**src/rtl/grid_pkg.sv**
```systemverilog
// Shared colour constants and event encoding for the grid cursor controller.
package grid_pkg;

    typedef struct packed {
        logic [3:0] r;
        logic [3:0] g;
        logic [3:0] b;
    } rgb_t;

    localparam rgb_t COL_LINE     = 12'h000;
    localparam rgb_t COL_BG       = 12'h222;
    localparam rgb_t COL_CUR      = 12'h888;
    localparam rgb_t COL_MARK     = 12'h080;
    localparam rgb_t COL_CUR_MARK = 12'h0F0;

    typedef enum logic [2:0] {
        EV_NONE,
        EV_UP,
        EV_DOWN,
        EV_LEFT,
        EV_RIGHT,
        EV_SEL
    } ev_e;

endpackage

```
**src/rtl/btn_debounce.sv**
```systemverilog
// Active-low button: 2-flop synchroniser, consecutive-cycle debouncer and
// one-cycle press pulse on the debounced high-to-low transition.
module btn_debounce #(
    parameter int unsigned DEB_CYCLES = 250000
) (
    input  logic clk_i,
    input  logic rst_ni,
    input  logic btn_ni,
    output logic press_o
);

    localparam int unsigned CW = $clog2(DEB_CYCLES);
    localparam logic [CW-1:0] LAST = CW'(DEB_CYCLES - 1);

    logic [1:0]    sync_q, sync_d;
    logic [1:0]    fill_q, fill_d;
    logic          arm_q, arm_d;
    logic          level_q, level_d;
    logic          press_q, press_d;
    logic [CW-1:0] cnt_q, cnt_d;

    // A button held through reset stays ignored until a synchronised release
    // has been seen; fill_q marks when the synchroniser holds real samples.
    always_comb begin
        sync_d  = {sync_q[0], btn_ni};
        fill_d  = {fill_q[0], 1'b1};
        arm_d   = arm_q | (fill_q[1] & sync_q[1]);
        level_d = level_q;
        press_d = 1'b0;
        cnt_d   = '0;
        if (arm_q && (sync_q[1] != level_q)) begin
            if (cnt_q == LAST) begin
                level_d = sync_q[1];
                press_d = ~sync_q[1];
            end else begin
                cnt_d = cnt_q + 1'b1;
            end
        end
    end

    always_ff @(posedge clk_i) begin
        if (!rst_ni) begin
            sync_q  <= 2'b11;
            fill_q  <= '0;
            arm_q   <= 1'b0;
            level_q <= 1'b1;
            press_q <= 1'b0;
            cnt_q   <= '0;
        end else begin
            sync_q  <= sync_d;
            fill_q  <= fill_d;
            arm_q   <= arm_d;
            level_q <= level_d;
            press_q <= press_d;
            cnt_q   <= cnt_d;
        end
    end

    assign press_o = press_q;

endmodule

```
**src/rtl/grid_cursor_ctrl.sv**
```systemverilog
// Grid cursor controller: debounced buttons move a cursor over a ROWS x COLS
// grid, select toggles per-cell marks, and each pixel gets a registered colour.
module grid_cursor_ctrl
    import grid_pkg::*;
#(
    parameter int unsigned COLS       = 3,
    parameter int unsigned ROWS       = 3,
    parameter int unsigned H_RES      = 640,
    parameter int unsigned V_RES      = 480,
    parameter int unsigned DEB_CYCLES = 250000,
    parameter int unsigned WRAP       = 0
) (
    input  logic        Clk,
    input  logic        Rst_n,
    input  logic [15:0] Xpos,
    input  logic [15:0] Ypos,
    input  logic        Btn_Up,
    input  logic        Btn_Down,
    input  logic        Btn_Left,
    input  logic        Btn_Right,
    input  logic        Btn_Sel,
    output logic [3:0]  Cursor_Col,
    output logic [3:0]  Cursor_Row,
    output logic        Sel_Valid,
    output logic [3:0]  Sel_Col,
    output logic [3:0]  Sel_Row,
    output logic [3:0]  Red,
    output logic [3:0]  Green,
    output logic [3:0]  Blue
);

    localparam int unsigned CELL_W = H_RES / COLS;
    localparam int unsigned CELL_H = V_RES / ROWS;
    localparam int unsigned GRID_W = COLS * CELL_W;
    localparam int unsigned GRID_H = ROWS * CELL_H;
    localparam int unsigned NC     = ROWS * COLS;
    localparam logic [3:0]  COL_MAX = 4'(COLS - 1);
    localparam logic [3:0]  ROW_MAX = 4'(ROWS - 1);
    localparam logic [NC-1:0] ONE   = {{(NC-1){1'b0}}, 1'b1};

    logic p_up, p_down, p_left, p_right, p_sel;

    btn_debounce #(.DEB_CYCLES(DEB_CYCLES)) u_up    (.clk_i(Clk), .rst_ni(Rst_n), .btn_ni(Btn_Up),    .press_o(p_up));
    btn_debounce #(.DEB_CYCLES(DEB_CYCLES)) u_down  (.clk_i(Clk), .rst_ni(Rst_n), .btn_ni(Btn_Down),  .press_o(p_down));
    btn_debounce #(.DEB_CYCLES(DEB_CYCLES)) u_left  (.clk_i(Clk), .rst_ni(Rst_n), .btn_ni(Btn_Left),  .press_o(p_left));
    btn_debounce #(.DEB_CYCLES(DEB_CYCLES)) u_right (.clk_i(Clk), .rst_ni(Rst_n), .btn_ni(Btn_Right), .press_o(p_right));
    btn_debounce #(.DEB_CYCLES(DEB_CYCLES)) u_sel   (.clk_i(Clk), .rst_ni(Rst_n), .btn_ni(Btn_Sel),   .press_o(p_sel));

    ev_e           ev;
    logic [3:0]    col_q, col_d, row_q, row_d;
    logic [3:0]    sel_col_q, sel_col_d, sel_row_q, sel_row_d;
    logic          sel_valid_q, sel_valid_d;
    logic [NC-1:0] mark_q, mark_d;
    rgb_t          rgb_q, rgb_d;

    always_comb begin
        ev = EV_NONE;
        if      (p_up)    ev = EV_UP;
        else if (p_down)  ev = EV_DOWN;
        else if (p_left)  ev = EV_LEFT;
        else if (p_right) ev = EV_RIGHT;
        else if (p_sel)   ev = EV_SEL;
    end

    always_comb begin
        col_d       = col_q;
        row_d       = row_q;
        mark_d      = mark_q;
        sel_valid_d = 1'b0;
        sel_col_d   = sel_col_q;
        sel_row_d   = sel_row_q;
        case (ev)
            EV_UP:    if (row_q != 4'd0)    row_d = row_q - 4'd1; else if (WRAP != 0) row_d = ROW_MAX;
            EV_DOWN:  if (row_q != ROW_MAX) row_d = row_q + 4'd1; else if (WRAP != 0) row_d = 4'd0;
            EV_LEFT:  if (col_q != 4'd0)    col_d = col_q - 4'd1; else if (WRAP != 0) col_d = COL_MAX;
            EV_RIGHT: if (col_q != COL_MAX) col_d = col_q + 4'd1; else if (WRAP != 0) col_d = 4'd0;
            EV_SEL: begin
                mark_d      = mark_q ^ (ONE << (32'(row_q) * COLS + 32'(col_q)));
                sel_valid_d = 1'b1;
                sel_col_d   = col_q;
                sel_row_d   = row_q;
            end
            default: ;
        endcase
    end

    logic [3:0] pc, pr;
    logic       on_line, in_grid, is_cur, is_mark;

    // Cell index and grid lines come from comparisons against the cell boundaries.
    always_comb begin
        pc      = 4'd0;
        pr      = 4'd0;
        on_line = 1'b0;
        for (int unsigned k = 1; k < COLS; k++) begin
            if (32'(Xpos) >= k * CELL_W) pc = pc + 4'd1;
            if (32'(Xpos) == k * CELL_W) on_line = 1'b1;
        end
        for (int unsigned k = 1; k < ROWS; k++) begin
            if (32'(Ypos) >= k * CELL_H) pr = pr + 4'd1;
            if (32'(Ypos) == k * CELL_H) on_line = 1'b1;
        end
        in_grid = (32'(Xpos) < GRID_W) && (32'(Ypos) < GRID_H);
        is_cur  = (pc == col_q) && (pr == row_q);
        is_mark = |(mark_q & (ONE << (32'(pr) * COLS + 32'(pc))));
        if (!in_grid || on_line)  rgb_d = COL_LINE;
        else if (is_cur && is_mark) rgb_d = COL_CUR_MARK;
        else if (is_cur)          rgb_d = COL_CUR;
        else if (is_mark)         rgb_d = COL_MARK;
        else                      rgb_d = COL_BG;
    end

    always_ff @(posedge Clk) begin
        if (!Rst_n) begin
            col_q       <= 4'(COLS / 2);
            row_q       <= 4'(ROWS / 2);
            mark_q      <= '0;
            sel_valid_q <= 1'b0;
            sel_col_q   <= '0;
            sel_row_q   <= '0;
            rgb_q       <= COL_LINE;
        end else begin
            col_q       <= col_d;
            row_q       <= row_d;
            mark_q      <= mark_d;
            sel_valid_q <= sel_valid_d;
            sel_col_q   <= sel_col_d;
            sel_row_q   <= sel_row_d;
            rgb_q       <= rgb_d;
        end
    end

    assign Cursor_Col = col_q;
    assign Cursor_Row = row_q;
    assign Sel_Valid  = sel_valid_q;
    assign Sel_Col    = sel_col_q;
    assign Sel_Row    = sel_row_q;
    assign Red        = rgb_q.r;
    assign Green      = rgb_q.g;
    assign Blue       = rgb_q.b;

endmodule

```
**config.mk**
```make
export PLATFORM = ihp-sg13g2
export DESIGN_NAME = grid_cursor_ctrl
export DESIGN_NICKNAME = d
export VERILOG_FILES = /design/src/rtl/grid_pkg.sv /design/src/rtl/btn_debounce.sv /design/src/rtl/grid_cursor_ctrl.sv
export SDC_FILE = /design/constraint.sdc
export NUM_CORES = 1
export LEC_CHECK = 0
export BUFFER_PORTS_ARGS = -buffer_cell sg13g2_buf_2
export CAP_MARGIN = 20
export CELL_PAD_IN_SITES_DETAIL_PLACEMENT = 1
export CELL_PAD_IN_SITES_GLOBAL_PLACEMENT = 1
export CORE_UTILIZATION = 49
export DETAILED_ROUTE_END_ITERATION = 10
export GPL_TIMING_DRIVEN = 0
export PLACE_DENSITY_LB_ADDON = 0.25
export SKIP_LAST_GASP = 1
export SYNTH_ARGS = -nofsm -noshare
export SYNTH_HDL_FRONTEND = slang
export SYNTH_HIERARCHICAL = 1
export SYNTH_SLANG_ARGS = --single-unit
```
**constraint.sdc**
```tcl
create_clock -name Clk -period 1.97 [get_ports Clk]
set_clock_uncertainty 0.1 [all_clocks]
set_input_delay 0.394 -clock Clk [delete_from_list [all_inputs] [get_ports Clk]]
set_output_delay 0.394 -clock Clk [all_outputs]
set_load 0.03 [all_outputs]
```
==> impl_metrics.env, run 1 <==
export IMPL_outcome="finished with violations"
export IMPL_violations="fanout limit"
export IMPL_cp_required_ns=2.12
export IMPL_netlist_area_leader_share=0.492
export IMPL_hold_viol=0
export IMPL_overflow=0
export IMPL_io_buffers=63
export IMPL_grt_use_total=0.0894
export IMPL_n_antenna_cell=0
export IMPL_synth_flop_cell="dfrbpq_1"
export IMPL_slew_headroom=0.804
export IMPL_final_setup_viol_count=0
export IMPL_grt_pass1_wl_um=48700
export IMPL_die_h_um=213
export IMPL_ant_nets=0
export IMPL_power_density_nw_per_um2=411
export IMPL_avgSynthCellArea_sq_um=16.9
export IMPL_period_share=0.969
export IMPL_post_route_min_period_ns=1.91
export IMPL_p_leak_nw=697
export IMPL_wl_metal4_um=552
export IMPL_antenna_found_initial=0
export IMPL_drt_wirelength_per_cell_um=24.4
export IMPL_maxCapViolCount=0
export IMPL_area_growth_pct=24.0
export IMPL_cts_root_buf="buf_8"
export IMPL_ys_seq_area_frac=0.492
export IMPL_clock_sinks=156
export IMPL_drc=0
export IMPL_worst_setup_path_start_kind="register"
export IMPL_multi_input_area_sq_um=7290
export IMPL_die_w_um=213
export IMPL_htree_num_levels=5
export IMPL_drt_iter0_drc=405
export IMPL_placementRows=46
export IMPL_wl_metal2_um=17500
export IMPL_n_fill_cell=2026
export IMPL_grt_max_degree=17
export IMPL_netlist_area_sq_um=15500
export IMPL_drt_total_wl_um=30300
export IMPL_start_util=0.503
export IMPL_dpl_hpwl_um=21800
export IMPL_metal3_length_um=12200
export IMPL_drive_gt1_frac=0.141
export IMPL_numCtsBuffers=49
export IMPL_drt_vias_per_instance=5.82
export IMPL_hold_class="input pin to register"
export IMPL_fin_nets=1278
export IMPL_synth_cell_types=35
export IMPL_taps=0
export IMPL_drtPass1Iterations=4
export IMPL_io_pins=68
export IMPL_cp_end_kind="register"
export IMPL_ys_warn_count=8
export IMPL_place_congestion=0.448
export IMPL_final_common_cell="tiehi"
export IMPL_clockBufferDepth=3
export IMPL_first_global_vias=7569
export IMPL_ir_worst_vdd_mv=3.15
export IMPL_crit_fanout=8
export IMPL_final_cell_mix="tiehi (156), dfrbpq_1 (155), nor2_1 (105), nor3_1 (93), buf_2 (78)"
export IMPL_ys_top_cells_by_area="dfrbpq_1 (49%), xnor2_1 (6.2%), nor3_1 (5.5%), nor2_1 (5.0%), xor2_1 (2.9%)"
export IMPL_path_clk_slew_ns=0.03
export IMPL_synth_ff_latch_count=156
export IMPL_routed_via_count=7217
export IMPL_worst_pin_slew_ns=0.491
export IMPL_finalSetupTns_ns=0
export IMPL_cts_tree="done"
export IMPL_synth_top_cell_by_area="dfrbpq_1"
export IMPL_p_total_mw=7.92
export IMPL_core_area_sq_um=30900
export IMPL_path_class="register to register"
export IMPL_drv_fanout=1
export IMPL_synthCells=918
export IMPL_arrival_ns=2.06
export IMPL_insertion_delay_ns=0.37
export IMPL_max_freq_mhz=524
export IMPL_dieArea_sq_um=45400
export IMPL_final_max_slew_viol_count=0
export IMPL_seq_area_sq_um=7640
cell usage after synthesis (4+ instances only):
library cell  instances
nor2_1              106
o21ai_1              18
nor2b_1              22
nor4_1               37
a21o_1                6
nand2_1              44
nand3_1              39
tiehi                 6
a221oi_1              5
dfrbpq_1            156
a22oi_1               4
xnor2_1              66
buf_4                 6
nand2b_1             33
and3_1               12
inv_1                25
nand4_1              33
mux2_1               21
nor3_1               94
buf_1                23
a21oi_1              31
or2_1                10
nor4_2               14
buf_8                 6
xor2_1               31
buf_2                13
nor3_2                5
and2_1               25
and4_1               13
nand3b_1              8
kinds of logic (layout without fill, tap and decap cells):
kind of cell | after synthesis | after routing | synth area share
AOI/OAI and AO/OA | 65 | 65 | 0.0419
other | 7 | 160 | 0.00327
buffers and inverters | 73 | 243 | 0.0418
muxes | 21 | 21 | 0.0245
and+or+nand+nor | 499 | 499 | 0.306
DFF | 156 | 156 | 0.492
xor gates and xnor gates | 97 | 97 | 0.0906
cell type report:
cell class                 instances  share of cell area
clock inverter                     4             0.00113
clock buffer                      49              0.0781
tie                              160              0.0603
sequential                       156               0.397
buffer                            48              0.0267
inverter                          25             0.00706
multi-input combinational        682               0.378
timing repair buffer             117              0.0518
report_power, final:
group	internal (mW)	switching [mW]
registers	4.28	0.00960
logic	0.0494	0.0954
clock network	2.41	1.08
per-layer routing:
layer   share of wire  global-route usage
Metal2           0.58               0.241
Metal3           0.40               0.128
Metal4          0.018            0.000390
Metal5              0                   0
sequential cells by signal (all words and copies together) (netlist names), 2 cells and up:
register and count:
u_right/cnt_q 18, u_down/fill_q 2, Sel_Col 4, Cursor_Col 4
u_right/sync_q 2, Cursor_Row 4, Sel_Row 4, u_down/sync_q 2
u_left/sync_q 2, u_left/fill_q 2, u_up/cnt_q 18, u_sel/sync_q 2
u_right/fill_q 2, mark_q 9, u_up/fill_q 2, u_down/cnt_q 18
u_sel/fill_q 2, u_left/cnt_q 18, Green 3, u_up/sync_q 2
u_sel/cnt_q 18
through the flow:
| step | setup WS (ns) | instances | hold slack [ns] | area [sq um] | utilization |
|---|---|---|---|---|---|
| 2_1_floorplan | 0.233 | 1071 | 0.149 | 16600 | - |
| 3_3_place_gp | -0.110 | 1134 | 0.150 | 17200 | 0.558 |
| 3_5_place_dp | -0.295 | 1181 | 0.153 | 17600 | 0.569 |
| 4_1_cts | 0.0101 | 1235 | 0.0578 | 19200 | 0.622 |
| 5_1_grt | -0.0252 | 1241 | 0.0535 | 19300 | 0.624 |
| 6_report | 0.0609 | 1241 | 0.0848 | 19300 | 0.624 |
critical path, cell delays in order (launching register included):
cell,delay [ns]
dfrbpq_2,0.21
buf_2,0.11
buf_4,0.12
nor2b_2,0.13
a21oi_1,0.06
nor2_1,0.15
a21oi_1,0.10
o21ai_1,0.18
nand2_2,0.10
buf_8,0.11
nor4_2,0.19
mux2_1,0.20
path summary, 6_finish.rpt:
path	start	endpoint	slack, ns	cells past startpoint
max	Cursor_Col[1]$_SDFFE_PN0P_	mark_q[2]$_SDFFE_PN0P_	0.06	11
min	Btn_Up	u_up/sync_q[0]$_SDFF_PN1_	0.08	2
max reg2reg	Cursor_Col[1]$_SDFFE_PN0P_	mark_q[2]$_SDFFE_PN0P_	0.06	11
min reg2reg	u_right/fill_q[0]$_DFF_P_	u_right/fill_q[1]$_SDFF_PN0_	0.16	1
repair_timing:
| action | CTS | global route |
|---|---|---|
| gates resized for setup | 12 | 6 |
| hold buffers | 0 | 0 |
| endpoints found under the setup margin | 8 | 11 |
| setup buffers | 1 | 6 |
| pin swaps | 3 | 4 |
Power figures use the tool's default switching activity.
==> run 2, diff against run 1 <==
--- a/config.mk
+++ b/config.mk
@@ -7,12 +7,10 @@
 export LEC_CHECK = 0
 export BUFFER_PORTS_ARGS = -buffer_cell sg13g2_buf_2
 export CAP_MARGIN = 20
-export CELL_PAD_IN_SITES_DETAIL_PLACEMENT = 1
-export CELL_PAD_IN_SITES_GLOBAL_PLACEMENT = 1
-export CORE_UTILIZATION = 49
+export CORE_UTILIZATION = 61
 export DETAILED_ROUTE_END_ITERATION = 10
 export GPL_TIMING_DRIVEN = 0
-export PLACE_DENSITY_LB_ADDON = 0.25
+export PLACE_DENSITY_LB_ADDON = 0.15
 export SKIP_LAST_GASP = 1
 export SYNTH_ARGS = -nofsm -noshare
 export SYNTH_HDL_FRONTEND = slang
==> impl_metrics.env, run 2 (synthesis gave the netlist of run 1 again) <==
export IMPL_outcome="finished with violations"
export IMPL_violations="fanout limit"
export IMPL_io_pins=68
export IMPL_drt_iter0_drc=497
export IMPL_antenna_found_initial=0
export IMPL_slew_headroom=0.830
export IMPL_htree_num_levels=5
export IMPL_path_class="register to register"
export IMPL_numCtsBuffers=49
export IMPL_place_congestion=0.481
export IMPL_dpl_hpwl_um=19100
export IMPL_core_area_sq_um=24600
export IMPL_first_global_vias=7220
export IMPL_power_density_nw_per_um2=410
export IMPL_metal3_length_um=10700
export IMPL_grt_use_total=0.0934
export IMPL_p_leak_nw=449
export IMPL_post_route_min_period_ns=1.91
export IMPL_die_h_um=195
export IMPL_cp_required_ns=2.11
export IMPL_final_max_slew_viol_count=0
export IMPL_hold_viol=0
export IMPL_die_w_um=195
export IMPL_use_metal2=0.248
export IMPL_fin_nets=1275
export IMPL_wl_metal4_um=994
export IMPL_ctsHoldBuffers=0
export IMPL_taps=0
export IMPL_n_antenna_cell=0
export IMPL_p_total_mw=7.89
export IMPL_hold_class="input pin to register"
export IMPL_ir_worst_vdd_mv=13.6
export IMPL_clockBufferDepth=3
export IMPL_cts_root_buf="buf_8"
export IMPL_worst_setup_path_start_kind="register"
export IMPL_drt_total_wl_um=26500
export IMPL_drt_wirelength_per_cell_um=21.4
export IMPL_drt_vias_per_instance=5.84
export IMPL_path_clk_slew_ns=0.02
export IMPL_drive_gt1_frac=0.142
export IMPL_routed_via_count=7229
export IMPL_metal4_usage=0.000348
export IMPL_cp_end_kind="register"
export IMPL_maxCapViolCount=0
export IMPL_grt_max_degree=17
export IMPL_final_setup_viol_count=0
export IMPL_crit_fanout=8
export IMPL_start_util=0.631
export IMPL_overflow=0
export IMPL_io_buffers=63
export IMPL_dieArea_sq_um=37900
export IMPL_drc=0
export IMPL_grt_busiest_layer="Metal2"
export IMPL_arrival_ns=2.06
export IMPL_drtPass1Iterations=5
export IMPL_cts_tree="done"
export IMPL_placementRows=41
export IMPL_wl_metal2_um=14700
export IMPL_ant_nets=0
export IMPL_insertion_delay_ns=0.37
export IMPL_drv_fanout=1
export IMPL_worst_pin_slew_ns=0.425
export IMPL_finalSetupTns_ns=0
export IMPL_clock_sinks=156
export IMPL_area_growth_pct=23.9
export IMPL_max_freq_mhz=523
export IMPL_grt_use_metal3=0.138
export IMPL_final_common_cell="tiehi"
export IMPL_period_share=0.971
export IMPL_grt_pass1_wl_um=43900
export IMPL_final_cell_mix="tiehi (156), dfrbpq_1 (155), nor2_1 (105), nor3_1 (94), buf_2 (79)"
export IMPL_final_util=0.782
## run 2: cell count changes in the layout (fill, tap and decap cells not counted), sizes merged
cell  delta
buf      -3
## run 2: layer usage
| metal | vias to the layer above | part of all wire |
|---|---|---|
| Metal1 | 3791 | - |
| Metal4 | 2 | 0.038 |
| Metal5 | - | 0.00015 |
| Metal3 | 215 | 0.41 |
| Metal2 | 3221 | 0.56 |
## run 2: worst paths after layout
path,from,end,slack (ns),cells past startpoint
setup / recovery,Cursor_Row[0]$_SDFFE_PN1P_,mark_q[7]$_SDFFE_PN0P_,0.06,13
hold / removal,Btn_Left,u_left/sync_q[0]$_SDFF_PN1_,0.09,2
setup reg to reg,Cursor_Row[0]$_SDFFE_PN1P_,mark_q[7]$_SDFFE_PN0P_,0.06,13
hold reg to reg,u_up/fill_q[0]$_DFF_P_,u_up/fill_q[1]$_SDFF_PN0_,0.16,1
## run 2: where the power goes
group          internal, mW  switching [mW]
clock network          2.41            1.05
logic                0.0491          0.0914
registers              4.28         0.00880
## run 2: critical path, cell delays in order, from the launching register on
cell and delay, ns:
dfrbpq_1 0.19, buf_2 0.08, buf_2 0.12, nor2_2 0.12, or3_1 0.13, o21ai_1 0.07
buf_2 0.10, o21ai_1 0.05, a21oi_1 0.09, or3_1 0.17, buf_4 0.08, buf_4 0.11
nor4_2 0.18, mux2_1 0.20
## run 2: what timing repair did
item | CTS | global route
pin swaps | 1 | 6
gates cloned | 0 | 0
gates resized for setup | 9 | 9
setup buffers | 2 | 3
setup endpoints to repair | 8 | 9
hold endpoints to repair | 0 | 0
## run 2: final cells by class
class                   instances  area (sq um)
plain buffers                  48           513
clock buffers                  49          1500
clock inverters                 4          21.8
fillers                      1017          5380
inverters                      25           136
multi-input cells             682          7290
flip-flops and latches        156          7640
tie cells                     160          1160
repair buffers                114           978
## run 2: metrics by stage
step	cells	setup WS, ns	area (sq um)	hold slack, ns
detailed placement	1180	-0.125	17600	0.151
global route	1238	-0.0362	19200	0.0576
CTS	1235	0.0122	19200	0.0618
floorplan	1071	0.233	16600	0.149
global placement	1134	-0.0507	17200	0.150
finish	1238	0.0575	19200	0.0862
